### config.mk
export PLATFORM = asap7
export DESIGN_NAME = ir_prefetch_queue
export DESIGN_NICKNAME = d
export VERILOG_FILES = /design/src/rtl/ir_prefetch_queue_pkg.sv /design/src/rtl/ir_prefetch_queue_fifo_mem.sv /design/src/rtl/ir_prefetch_queue.sv
export SDC_FILE = /design/constraint.sdc
export NUM_CORES = 1
export LEC_CHECK = 0
export ABC_AREA = 1
export BUFFER_PORTS_ARGS = -buffer_cell BUFx2_ASAP7_75t_R
export CAP_MARGIN = 20
export CORE_ASPECT_RATIO = 0.75
export CORE_MARGIN = 1
export CORE_UTILIZATION = 50
export CORNER = BC
export DETAILED_ROUTE_END_ITERATION = 8
export PLACE_DENSITY = 0.7
export SYNTH_ARGS = -nofsm -noshare
export SYNTH_HDL_FRONTEND = slang
export SYNTH_SLANG_ARGS = --single-unit
### constraint.sdc
# times in ps, capacitances in fF
create_clock -name clk -period 330 [get_ports clk]
set_input_delay 66 -clock clk [delete_from_list [all_inputs] [get_ports clk]]
set_output_delay 66 -clock clk [all_outputs]
set_load 1 [all_outputs]
### src/rtl/ir_prefetch_queue_pkg.sv
// Shared defaults, reset opcode, IR action encoding and parity helper for the
// instruction prefetch queue.
package ir_pkg;

  localparam int IR_WORD_W    = 8;
  localparam int IR_DEPTH     = 4;
  localparam int PARITY_MAX_W = 64;

  localparam logic [7:0] NOP_OPCODE = 8'h00;

  typedef enum logic [2:0] {
    IR_HOLD,
    IR_FLUSH,
    IR_POP,
    IR_BYPASS,
    IR_STARVE
  } ir_action_e;

  // Callers zero-extend narrower words; zero padding leaves parity unchanged.
  function automatic logic even_parity(input logic [PARITY_MAX_W-1:0] word);
    return ^word;
  endfunction

endpackage

### src/rtl/ir_prefetch_queue_fifo_mem.sv
// Prefetch storage array: falling-edge write port, asynchronous read port.
module ir_fifo_mem #(
  parameter int WIDTH = 8,
  parameter int DEPTH = 4
) (
  input  logic                     clk,
  input  logic                     we,
  input  logic [$clog2(DEPTH)-1:0] waddr,
  input  logic [WIDTH-1:0]         wdata,
  input  logic [$clog2(DEPTH)-1:0] raddr,
  output logic [WIDTH-1:0]         rdata
);

  logic [WIDTH-1:0] mem_q [DEPTH];

  always_ff @(negedge clk) begin
    if (we) begin
      mem_q[waddr] <= wdata;
    end
  end

  assign rdata = mem_q[raddr];

endmodule

### src/rtl/ir_prefetch_queue.sv
// Prefetch FIFO feeding the architected instruction register; state updates on
// the falling clock edge. Optional per-entry parity via IR_PREFETCH_PARITY_EN.
module ir_prefetch_queue
  import ir_pkg::*;
#(
  parameter int WORD_W = IR_WORD_W,
  parameter int DEPTH  = IR_DEPTH
) (
  input  logic                       clk,
  input  logic                       rst,
  input  logic                       load,
  input  logic [WORD_W-1:0]          wr_data,
  input  logic                       advance,
  input  logic                       flush,
  output logic [WORD_W-1:0]          ir_out,
  output logic                       ir_valid,
  output logic [$clog2(DEPTH+1)-1:0] count,
  output logic                       full,
  output logic                       empty,
  output logic                       overflow
`ifdef IR_PREFETCH_PARITY_EN
  ,
  output logic                       parity_err
`endif
);

  localparam int CNT_W = $clog2(DEPTH + 1);
  localparam int PTR_W = $clog2(DEPTH);
`ifdef IR_PREFETCH_PARITY_EN
  localparam int MEM_W = WORD_W + 1;
`else
  localparam int MEM_W = WORD_W;
`endif

  logic [PTR_W-1:0]  rd_ptr_q, rd_ptr_d;
  logic [PTR_W-1:0]  wr_ptr_q, wr_ptr_d;
  logic [CNT_W-1:0]  count_q, count_d;
  logic [WORD_W-1:0] ir_q, ir_d;
  logic              ir_valid_q, ir_valid_d;
  logic              ovf_q, ovf_d;
  logic              is_empty, is_full;
  logic              push, pop;
  ir_action_e        action;
  logic [MEM_W-1:0]  mem_wdata, mem_rdata;
`ifdef IR_PREFETCH_PARITY_EN
  logic              perr_q, perr_d;
`endif

  always_comb begin
    is_empty = (count_q == '0);
    is_full  = (count_q == CNT_W'(DEPTH));
    action   = IR_HOLD;
    pop      = 1'b0;
    if (flush) begin
      action = IR_FLUSH;
    end else if (advance) begin
      if (!is_empty) begin
        action = IR_POP;
        pop    = 1'b1;
      end else if (load) begin
        action = IR_BYPASS;
      end else begin
        action = IR_STARVE;
      end
    end
    // A full queue still accepts a push when the same edge pops the head.
    push = !flush && load && (action != IR_BYPASS) && (!is_full || pop);
  end

  always_comb begin
    rd_ptr_d   = rd_ptr_q;
    wr_ptr_d   = wr_ptr_q;
    count_d    = count_q;
    ir_d       = ir_q;
    ir_valid_d = ir_valid_q;
    ovf_d      = ovf_q;
`ifdef IR_PREFETCH_PARITY_EN
    perr_d     = perr_q;
`endif
    unique case (action)
      IR_FLUSH: begin
        rd_ptr_d   = '0;
        wr_ptr_d   = '0;
        count_d    = '0;
        ir_valid_d = 1'b0;
`ifdef IR_PREFETCH_PARITY_EN
        perr_d     = 1'b0;
`endif
      end
      IR_POP: begin
        ir_d       = mem_rdata[WORD_W-1:0];
        ir_valid_d = 1'b1;
`ifdef IR_PREFETCH_PARITY_EN
        perr_d     = ^mem_rdata;
`endif
      end
      IR_BYPASS: begin
        ir_d       = wr_data;
        ir_valid_d = 1'b1;
`ifdef IR_PREFETCH_PARITY_EN
        perr_d     = 1'b0;
`endif
      end
      IR_STARVE: ir_valid_d = 1'b0;
      default: ;
    endcase
    if (push) wr_ptr_d = wr_ptr_q + PTR_W'(1);
    if (pop)  rd_ptr_d = rd_ptr_q + PTR_W'(1);
    unique case ({push, pop})
      2'b10:   count_d = count_q + CNT_W'(1);
      2'b01:   count_d = count_q - CNT_W'(1);
      default: ;
    endcase
    if (!flush && load && is_full && !advance) ovf_d = 1'b1;
  end

  always_ff @(negedge clk or posedge rst) begin
    if (rst) begin
      rd_ptr_q   <= '0;
      wr_ptr_q   <= '0;
      count_q    <= '0;
      ir_q       <= WORD_W'(NOP_OPCODE);
      ir_valid_q <= 1'b0;
      ovf_q      <= 1'b0;
`ifdef IR_PREFETCH_PARITY_EN
      perr_q     <= 1'b0;
`endif
    end else begin
      rd_ptr_q   <= rd_ptr_d;
      wr_ptr_q   <= wr_ptr_d;
      count_q    <= count_d;
      ir_q       <= ir_d;
      ir_valid_q <= ir_valid_d;
      ovf_q      <= ovf_d;
`ifdef IR_PREFETCH_PARITY_EN
      perr_q     <= perr_d;
`endif
    end
  end

`ifdef IR_PREFETCH_PARITY_EN
  assign mem_wdata  = {even_parity(PARITY_MAX_W'(wr_data)), wr_data};
  assign parity_err = perr_q;
`else
  assign mem_wdata  = wr_data;
`endif

  ir_fifo_mem #(
    .WIDTH (MEM_W),
    .DEPTH (DEPTH)
  ) u_mem (
    .clk   (clk),
    .we    (push),
    .waddr (wr_ptr_q),
    .wdata (mem_wdata),
    .raddr (rd_ptr_q),
    .rdata (mem_rdata)
  );

  assign ir_out   = ir_q;
  assign ir_valid = ir_valid_q;
  assign count    = count_q;
  assign full     = is_full;
  assign empty    = is_empty;
  assign overflow = ovf_q;

endmodule

Word level (Yosys, flattened, before mapping):

Memories as Yosys holds them, arrays and structs flattened.
Index checks and enable logic that the tools add are counted.

* flip-flop bits (word level): 17
* latch bits: 0
* RAM bits: 32
* memory bits (read-only): 0
* input port bits: 13
* output and inout port bits: 15
* memories: 1

* add/subtract/negate cells: 4
* multiply operators: 0
* divide/modulo/power cells: 0
* order comparisons: 0
* eq/ne operators: 8
* shift-type cells: 0
* multiplexer cells: 16
* bitwise operators: 0
* reductions and logical operators: 17

Memory list
* u_mem.mem_q: words 4, width 8, read ports 1, clocked after Yosys merged registers in 0, write ports 1, line ir_prefetch_queue_fifo_mem.sv:14 `logic [WIDTH-1:0] mem_q [DEPTH];`

Operators with widths (number)
* $pmux W8 S2: 1
* $mux W3: 5
* $reduce_bool A2 Y1: 4
* $eq A3 B2 Y1 const B: 2
* $eq A3 B3 Y1 const B: 2
* $mux W2: 3
* $pmux W3 S2: 1
* $logic_and A1 B1 Y1: 5
* $mux W1: 5
* $add A2 B1 Y2 const B: 2
* $reduce_or A2 Y1: 2
* $add A3 B1 Y3 const B: 1
* $eq A3 B1 Y1 const B: 1
* $logic_not A1 Y1: 3
* $logic_not A3 Y1: 1
* $ne A3 B2 Y1 const B: 1
* $reduce_bool A3 Y1: 1
* $sub A3 B1 Y3 const B: 1
* $eq A2 B1 Y1 const B: 1
* $eq A2 B2 Y1 const B: 1
* $pmux W1 S2: 1
* $logic_or A1 B1 Y1: 1

Depth between registers and ports, before layout:

Gate-level depths: netlist (run 1).

* depth in word-level cells: 9
* depth in mapped cells: 9
* depth with buffers taken out: 9

Modules after synthesis:

From an unflattened synthesis (run 1), not the netlist that was laid out.

* cells, all modules: 372
* area total of the unflattened synthesis: 46.627 sq um

By module, submodules not included
* ir_fifo_mem: instances 1, cells an instance 231, area each 28.985 sq um
* ir_prefetch_queue: instances 1, cells an instance 141, area each 17.642 sq um

==> results of run 1 <==
==> how the worst max path moves through the flow <==
stage	from	endpoint	slack, ps	depth (start not counted)
floorplan	flush	u_mem.mem_q[3][5]	-32	9
global placement	flush	u_mem.mem_q[3][4]	-40	8
detailed placement	flush	u_mem.mem_q[3][4]	-42	8
CTS	count[1]	empty	-56	4
global route	count[1]	empty	-61	4
finish	count[1]	empty	-56	4
==> layout by cell type, fill, tap and decap left out <==
cell	netlist	final
OA21x2	1	1
AND3x1	2	2
INVx1	55	68
AO21x1	62	62
NAND3x1	41	41
OR2x2	1	1
NAND2x1	48	47
INVx5	0	1
DFFLQNx1	32	32
BUFx5	0	1
INVx3	2	2
AOI21x1	14	14
OR4x1	1	1
BUFx4	0	5
NOR2x1	7	7
BUFx3	2	58
BUFx6f	4	8
AND3x4	0	1
NAND2x2	4	5
AND2x4	1	1
BUFx2	18	13
OR3x1	1	1
NOR2x2	3	3
BUFx24	0	1
INVx4	1	2
OAI21x1	7	7
AOI22x1	8	8
TIEHIx1	1	17
INVx2	2	4
DFFASRHQNx1	17	17
==> final cells by class <==
cell class,count,area (sq um)
fillers,475,31.22
multi-input cells,202,22.41
flip-flops and latches,49,15.78
repair buffers,79,7.188
inverters,59,2.814
well taps,58,1.691
clock buffers,7,1.064
clock inverters,18,0.8165
tie cells,17,0.7436
==> where the power goes <==
part	total [W]	internal (W)	leakage [nW]	switching [W]
Clock	0.000196	0.0000986	1.26	0.0000977
Sequential	0.000442	0.000384	6.62	0.0000584
Combinational	0.000560	0.000277	24.1	0.000283
Total	0.00120	0.000759	32.0	0.000439
==> registers in the layout (all words and copies together) (netlist names) <==
signal,flops
count,3
ir_out,8
ir_valid,1
overflow,1
rd_ptr_q,2
u_mem.mem_q,32
wr_ptr_q,2
==> worst reg2reg max path: cells and delay by family, from the launching register on <==
family / cells / stage delay, ps
simple gates: 1 / 15
flops: 1 / 77
compound gates: 3 / 63
buf+inv: 1 / 67
==> logic make-up after synthesis <==
| kind of cell | count (synthesis) | share of synthesized area [%] |
|---|---|---|
| and+or+nand+nor | 110 | 30.39 |
| AOI/OAI and AO/OA | 92 | 21.20 |
| buffers and inverters | 86 | 11.73 |
| DFF | 49 | 36.58 |
| other | 1 | 0.1014 |
==> metrics by stage <==
step / hold WS (ps) / cell area [sq um]
after floorplan: 38.31 / 44.41
after global placement: 39.58 / 48.42
after detailed placement: 39.96 / 48.42
after CTS: 46.71 / 52.07
after global routing: 48.48 / 52.50
final: 46.64 / 52.50
==> timing repair <==
item / 4_1_cts / 5_1_grt
pin swaps: 0 / 1
endpoints found under the setup margin: 15 / 17
setup buffers: 18 / 4
hold buffers: 0 / 0
resized for setup: 16 / 1
gates cloned: 0 / 1
==> metal layers <==
metal	wire, microns	GRT usage (%)	vias up
M1	-	-	1240
M2	336	20.02	1657
M3	354	14.59	149
M4	87	2.291	19
M5	10	0.9596	0
M6	0	0	0
M7	0	0	-
==> impl_metrics.yaml, run 1 <==
outcome:
  status: "complete, but fails checks"
  violations: "setup timing"
cts:
  clock_latency_ps: 53
  cts_sinks: 49
  numCtsBuffers: 5
  clk_pin_slew_ps: 21
  ctsHtreeMaxLevel: 2
  clk_path_buf_depth: 2
  clockRootBuffer: "BUFx4"
  cts_tree: "built"
worst_setup_path:
  critPathRequiredTime_ps: 264
  worstReg2RegStart: "rd_ptr_q[0]"
  end_kind: "output pin"
  crit_type: "reg -> out"
  path_cells: "BUFx6f, NAND2x2, NOR2x2, BUFx3"
  critPathMaxStageDelay_ps: 50
  r2r_setup_slack_ps: 104
  crit_slowest_cell: "DFFASRHQNx1"
  r2r-end: "ir_out[0]"
  start_kind: "flop"
  reg2reg_depth: 5
  cp_data_arrival_time_ps: 320
  crit_fanout: 3
  path_buf_inv: 2
  path_delay_family: "flip-flops"
die:
  dieArea_sq_um: 127.8
  die_w_microns: 12.72
  row_count: 29
  fp.dieH_microns: 10.04
  start_util_pct: 51.52
  core_sq_um: 83.72
  ios: 28
placed_design:
  place_hpwl_microns: 588.8
  dp.cells: 442
  gp_congestion: 0.5719
  port_buffers: 27
  dp_slack_ps: -41.51
sta:
  clock_skew_ps: 10.38
  setup_violations: 16
  layout_setup_ws_ps: -56.08
  rsz0062_at_grt: "yes"
  tightest_slew_ps: 124.3
  hold_viol: 0
  fin_tns_setup_ps: -415.4
  final_max_slew_viol_count: 0
  slew_headroom_pct: 61.15
power_and_ir_drop:
  p_leak_nw: 31.99
  ir_worst_vdd_uv: 8267
  powerDensity_nw_per_um2: 22820
  total_power_w: 0.001198
global_routing:
  grt_max_degree: 26
  grt_pass1_wl_microns: 1296
  track_usage_pct: 7.804
  grt_pass1_vias: 2768
  overflow: 0
final_layout:
  postLayoutCoreUtil_pct: 62.71
  syn_to_final_growth_pct: 21.74
  drive_gt1_share_pct: 24.83
  fin_cells: 489
  nNetsFinal: 443
  diodes: 0
logic_synthesis:
  ys.flop_type: "DFFLQNx1"
  yosysWarnings: 1
  yosysSeqAreaShare_pct: 36.58
  avgSynthCellArea_sq_um: 0.1276
  syn_inst: 338
  ys_ff_latch: 49
  ys_top_cells_by_area: "DFFLQNx1, NAND3x1, DFFASRHQNx1, AO21x1, NAND2x1"
  synth.most_common_cell: "AO21x1"
  synth-async-reset-ratio_pct: 34.69
  synth_commonest_cells: "AO21x1, INVx1, NAND2x1"
  synth_top_cell_by_area: "DFFLQNx1"
  synth_top_area_share_pct: 21.64
  synth_cell_type_count: 27
  synth_area_sq_um: 43.13
min_path:
  hold_path_class: "reg -> reg"
  holdPathStages: 3
  whs_endpoint: "u_mem.mem_q[1][6]"
  min-delay-start: "u_mem.mem_q[1][6]"
routing:
  totalWireLength_microns: 788
  vias_per_cell: 6.268
  wl_per_cell_microns: 1.611
  ant_nets: 0
  drtIter0Drc: 55
  drc: 0
  dr.pass1.iters: 4
  dr_total_vias: 3065
run:
  maxCapViolations: 0
Power figures use the tool's default switching activity.
==> run 2, diff against run 1 <==
--- a/config.mk
+++ b/config.mk
@@ -14,6 +14,7 @@
 export CORNER = BC
 export DETAILED_ROUTE_END_ITERATION = 8
 export PLACE_DENSITY = 0.7
+export REMOVE_ABC_BUFFERS = 1
 export SYNTH_ARGS = -nofsm -noshare
 export SYNTH_HDL_FRONTEND = slang
 export SYNTH_SLANG_ARGS = --single-unit
==> run 2 against run 1 <==
The run still ends with setup timing unresolved; die area is the same; non-clock buffer count increased by 2; clock skew rose by 1.1 ps; first-iteration DRC count rose by 18%; worst hold slack worse by 0.37 ps; combinational power rose by 3%; clock power fell by 19%; via count down 0.20%; sequential share of layout area grew 0.22 points; sequential power decreased by 1%; highest routed layer unchanged.
==> impl_metrics.yaml, run 2 (same netlist as run 1, synthesis figures left out) <==
routing:
  wl_m3_microns: 368
  vias_per_cell: 6.243
  wl_per_cell_microns: 1.598
  dr_total_vias: 3059
  wl_m2_microns: 327
  ant_nets: 0
  drtIter0Drc: 65
  wl_m4_microns: 70
  totalWireLength_microns: 783
  dr.pass1.iters: 3
  drc: 0
sta:
  tightest_slew_ps: 107.0
  hold_viol: 0
  slew_headroom_pct: 66.57
  final_max_slew_viol_count: 0
  setup_violations: 15
  rsz0062_at_grt: "yes"
  layout_setup_ws_ps: -52.27
  clock_skew_ps: 11.53
  fin_tns_setup_ps: -425.7
cts:
  clockRootBuffer: "BUFx4"
  clk_path_buf_depth: 2
  numCtsBuffers: 5
  clk_pin_slew_ps: 20
  cts_sinks: 49
  cts_tree: "built"
  clock_latency_ps: 54
  ctsHtreeMaxLevel: 2
global_routing:
  grt_max_degree: 26
  gr-usage-m2_pct: 19.29
  globalRoutem3Util_pct: 14.91
  grt_pass1_wl_microns: 1295
  grt_pass1_vias: 2821
  track_usage_pct: 7.764
  busiest_layer: "M2"
  grtUsagem4_pct: 2.167
  overflow: 0
die:
  dieArea_sq_um: 127.8
  die_w_microns: 12.72
  fp.dieH_microns: 10.04
  ios: 28
  core_sq_um: 83.72
  row_count: 29
  start_util_pct: 51.52
final_layout:
  postLayoutCoreUtil_pct: 62.26
  syn_to_final_growth_pct: 20.86
  top_register: "u_mem.mem_q"
  drive_gt1_share_pct: 25.00
  diodes: 0
  final_cell_mix: "INVx1, AO21x1, BUFx3, NAND2x1, NAND3x1"
  nNetsFinal: 445
  fin_cells: 490
  final_common_cell: "INVx1"
  largest_register_ffs: 32
worst_setup_path:
  crit_type: "reg -> out"
  r2r_setup_slack_ps: 123
  cp-endpoint: "empty"
  crit_fanout: 2
  r2r-end: "u_mem.mem_q[3][0]"
  start_kind: "flop"
  startpoint: "count[1]"
  critPathRequiredTime_ps: 264
  worstReg2RegStart: "count[1]"
  cp_data_arrival_time_ps: 316
  end_kind: "output pin"
  reg2reg_depth: 10
outcome:
  status: "complete, but fails checks"
  violations: "setup timing"
power_and_ir_drop:
  p_leak_nw: 31.51
  powerDensity_nw_per_um2: 22420
  ir_worst_vdd_uv: 6952
  total_power_w: 0.001168
run:
  maxCapViolations: 0
placed_design:
  dp.cells: 447
  port_buffers: 27
  gp_congestion: 0.5279
  place_hpwl_microns: 548.5
min_path:
  hold_path_class: "reg -> reg"
-- run 2: changes by cell type in the layout (fill, tap and decap cells not counted), sizes merged --
cell  previous run  this run
BUF             86        87
-- run 2: layer usage --
layer	vias to the layer above	part of all wire [%]
M7	-	0
M6	0	0
M5	0	2.0
M4	26	8.9
M3	134	47
M2	1656	42
M1	1243	-
-- run 2: timing repair --
item | in CTS | in global routing
hold buffers | 0 | 0
setup endpoints to repair | 15 | 15
setup buffers | 14 | 6
gates resized for setup | 18 | 4
pin swaps | 1 | 0
-- run 2: area by class of cell --
cell class | count | area, sq um
Clock buffer | 6 | 0.6853
Clock inverter | 18 | 0.8165
Fill cell | 462 | 31.59
Inverter | 59 | 2.785
Multi-Input combinational cell | 202 | 22.31
Sequential cell | 49 | 15.78
Tap cell | 58 | 1.691
Tie cell | 17 | 0.7436
Timing Repair Buffer | 81 | 7.319
-- run 2: critical path, stage by stage (launching register included) --
cell and delay, ps:
DFFASRHQNx1 44, BUFx3 20, NAND2x2 11, NOR2x2 8
BUFx3 14
-- run 2: how the worst min path moves through the flow --
stage,from,to,slack [ps],cells after the start
floorplan,ir_out[0],ir_out[0],38,1
global placement,ir_out[2],ir_out[2],39,1
detailed placement,ir_out[2],ir_out[2],40,1
CTS,ir_out[5],ir_out[5],42,1
global route,u_mem.mem_q[1][1],u_mem.mem_q[1][1],49,3
finish,u_mem.mem_q[1][1],u_mem.mem_q[1][1],46,3
-- run 2: per-stage QoR --
stage,hold slack [ps],setup slack (ps),instance area [sq um]
after floorplan,38.32,-102.1,41.52
final,46.27,-52.27,52.12
after detailed placement,39.61,-40.32,48.39
after CTS,42.34,-52.68,51.44
after global placement,39.38,-38.38,48.39
after global routing,49.15,-59.14,52.12
-- run 2: report_power, final --
| group | internal [W] | total (W) | switching (W) |
|---|---|---|---|
| Clock | 0.0000633 | 0.000158 | 0.0000943 |
| Sequential | 0.000384 | 0.000437 | 0.0000529 |
| Combinational | 0.000285 | 0.000574 | 0.000289 |
==> run 3, diff against run 2 <==
--- a/config.mk
+++ b/config.mk
@@ -8,7 +8,7 @@
 export ABC_AREA = 1
 export BUFFER_PORTS_ARGS = -buffer_cell BUFx2_ASAP7_75t_R
 export CAP_MARGIN = 20
-export CORE_ASPECT_RATIO = 0.75
+export CORE_ASPECT_RATIO = 1.25
 export CORE_MARGIN = 1
 export CORE_UTILIZATION = 50
 export CORNER = BC
==> run 3 against run 2 <==
Largest cell class unchanged; setup slack got worse by 0.40 ps; clock-buffer cell count is 1 higher; register-to-register slack got worse by 29 ps; via count decreased by 1.9%; sequential power about the same; final area up 2.4%; the run still ends with setup timing unresolved; non-clock buffer count grew 1.
==> impl_metrics.yaml, run 3 (same netlist as run 1, synthesis figures left out) <==
routing:
  vias_per_cell: 5.871
  wl_per_cell_microns: 1.595
  dr_total_vias: 3000
  ant_nets: 0
  drtIter0Drc: 29
  dr.pass1.iters: 4
  drc: 0
  totalWireLength_microns: 815
global_routing:
  grt_pass1_wl_microns: 1321
  grtUsagem4_pct: 1.956
  busiest_layer: "M3"
  grt_pass1_vias: 2913
  globalRoutem3Util_pct: 19.17
  overflow: 0
  gr-usage-m2_pct: 15.65
  grt_max_degree: 26
  track_usage_pct: 8.081
sta:
  hold_viol: 0
  layout_setup_ws_ps: -52.67
  tightest_slew_ps: 120.8
  fin_tns_setup_ps: -420.7
  slew_headroom_pct: 62.26
  rsz0062_at_grt: "yes"
  final_max_slew_viol_count: 0
  clock_skew_ps: 14.01
  setup_violations: 16
cts:
  cts_sinks: 49
  ctsHtreeMaxLevel: 2
  clock_latency_ps: 53
  cts_tree: "built"
  hold_buffers: 0
  clockRootBuffer: "BUFx2"
  clk_pin_slew_ps: 29
  numCtsBuffers: 5
  clk_path_buf_depth: 2
power_and_ir_drop:
  power_switching_w: 0.0004378
  p_clk_share_pct: 13.3
  powerDensity_nw_per_um2: 21720
  p_leak_nw: 32.53
  p_sw_share_pct: 37.76
  combPwrFrac_pct: 49.0
  p_int_w: 0.0007215
  seqPwrFrac_pct: 37.6
  ir_worst_vdd_uv: 4535
final_layout:
  top_register: "u_mem.mem_q"
  diodes: 0
  fin_cells: 511
  syn_to_final_growth_pct: 23.77
  final_common_cell: "INVx1"
  final_cell_mix: "INVx1, AO21x1, BUFx3, NAND2x1, NAND3x1"
  fillers: 459
  largest_register_ffs: 32
  multi_input_area_sq_um: 22.61
  drive_gt1_share_pct: 25.75
  seq_area_sq_um: 15.78
  nNetsFinal: 447
worst_setup_path:
  path_delay_family: "flip-flops"
  end_kind: "output pin"
  crit_type: "reg -> out"
  path_buf_inv: 2
  critPathMaxStageDelay_ps: 44
  crit_slowest_cell: "DFFASRHQNx1"
  start_kind: "flop"
  path_cells: "BUFx3, NAND2x2, NOR2x2, BUFx3"
  cp_data_arrival_time_ps: 317
  critPathRequiredTime_ps: 264
  crit_top_cell: "BUFx3"
  crit_fanout: 2
die:
  start_util_pct: 50.88
  core_sq_um: 84.77
  ios: 28
  row_count: 38
  dieArea_sq_um: 127.6
  die_w_microns: 10.31
  fp.dieH_microns: 12.38
outcome:
  violations: "setup timing"
  status: "complete, but fails checks"
placed_design:
  dp.cells: 462
  gp_congestion: 0.5459
  place_hpwl_microns: 558.3
  port_buffers: 27
run:
  maxCapViolations: 0
min_path:
  hold_path_class: "reg -> reg"
==> run 3: cell types whose count changed in the layout (fill, tap and decap cells not counted), sizes merged <==
cell / delta
NAND2: +1
BUF: +2
==> run 3: cell type report <==
class / instances / area share [%]
Multi-Input combinational cell: 203 / 42.37
Sequential cell: 49 / 29.55
Timing Repair Buffer: 82 / 14.56
Inverter: 59 / 5.217
Tap cell: 76 / 4.152
Clock inverter: 18 / 1.530
Tie cell: 17 / 1.393
Clock buffer: 7 / 1.229
==> run 3: worst register-to-register path, stage delays in order (launching register included) <==
cell and delay (ps):
DFFASRHQNx1 44, BUFx3 20, NAND2x2 13, NOR2x2 9, BUFx3 13, BUFx3 12, BUFx3 14, NOR2x2 8
INVx2 7, BUFx3 13, AOI21x1 14, BUFx6f 22, AO21x1 22, NAND2x1 7
==> run 3: worst paths after layout <==
check	cells past startpoint	slack, ps	end	from
max reg2reg	13	94	u_mem.mem_q[0][1]	count[0]
max in group asynchronous	3	117	ir_out[4]	rst
min in group asynchronous	3	197	ir_out[2]	rst
min reg2reg	3	46	u_mem.mem_q[1][5]	u_mem.mem_q[1][5]
max	4	-53	empty	count[0]
min	3	46	u_mem.mem_q[1][5]	u_mem.mem_q[1][5]
==> run 3: repair_timing <==
item                       CTS  global route
setup endpoints to repair   23            30
setup buffers               12             9
gates resized for setup     21            14
cloned                       2             2
pin swaps                    4             7
==> run 3: power groups by stage <==
stage / registers [W] / clock network [W] / logic, W
floorplan: 0.000459 / 0.0000163 / 0.000357
global placement: 0.000447 / 0.0000163 / 0.000487
detailed placement: 0.000449 / 0.0000163 / 0.000491
CTS: 0.000437 / 0.000157 / 0.000552
global route: 0.000442 / 0.000166 / 0.000597
finish: 0.000436 / 0.000155 / 0.000568
==> run 3: metal layers <==
layer  vias up  wire length (microns)
M7           -                      0
M6           0                      0
M5           0                     17
M4          18                     58
M3         111                    457
M2        1622                    282
M1        1249                      -
==> run 3: metrics by stage <==
step           hold slack (ps)  setup slack (ps)  total power [W]  utilization, %  instance area, sq um
5_1_grt                  48.10            -59.76         0.001205           62.97                 53.38
4_1_cts                  47.00            -53.34         0.001145           61.20                 51.88
2_1_floorplan            38.32            -102.1        0.0008323               -                 41.52
3_3_place_gp             39.53            -45.50        0.0009497           57.46                 48.71
6_report                 45.91            -52.67         0.001159           62.97                 53.38
3_5_place_dp             39.69            -48.23        0.0009563           57.46                 48.71
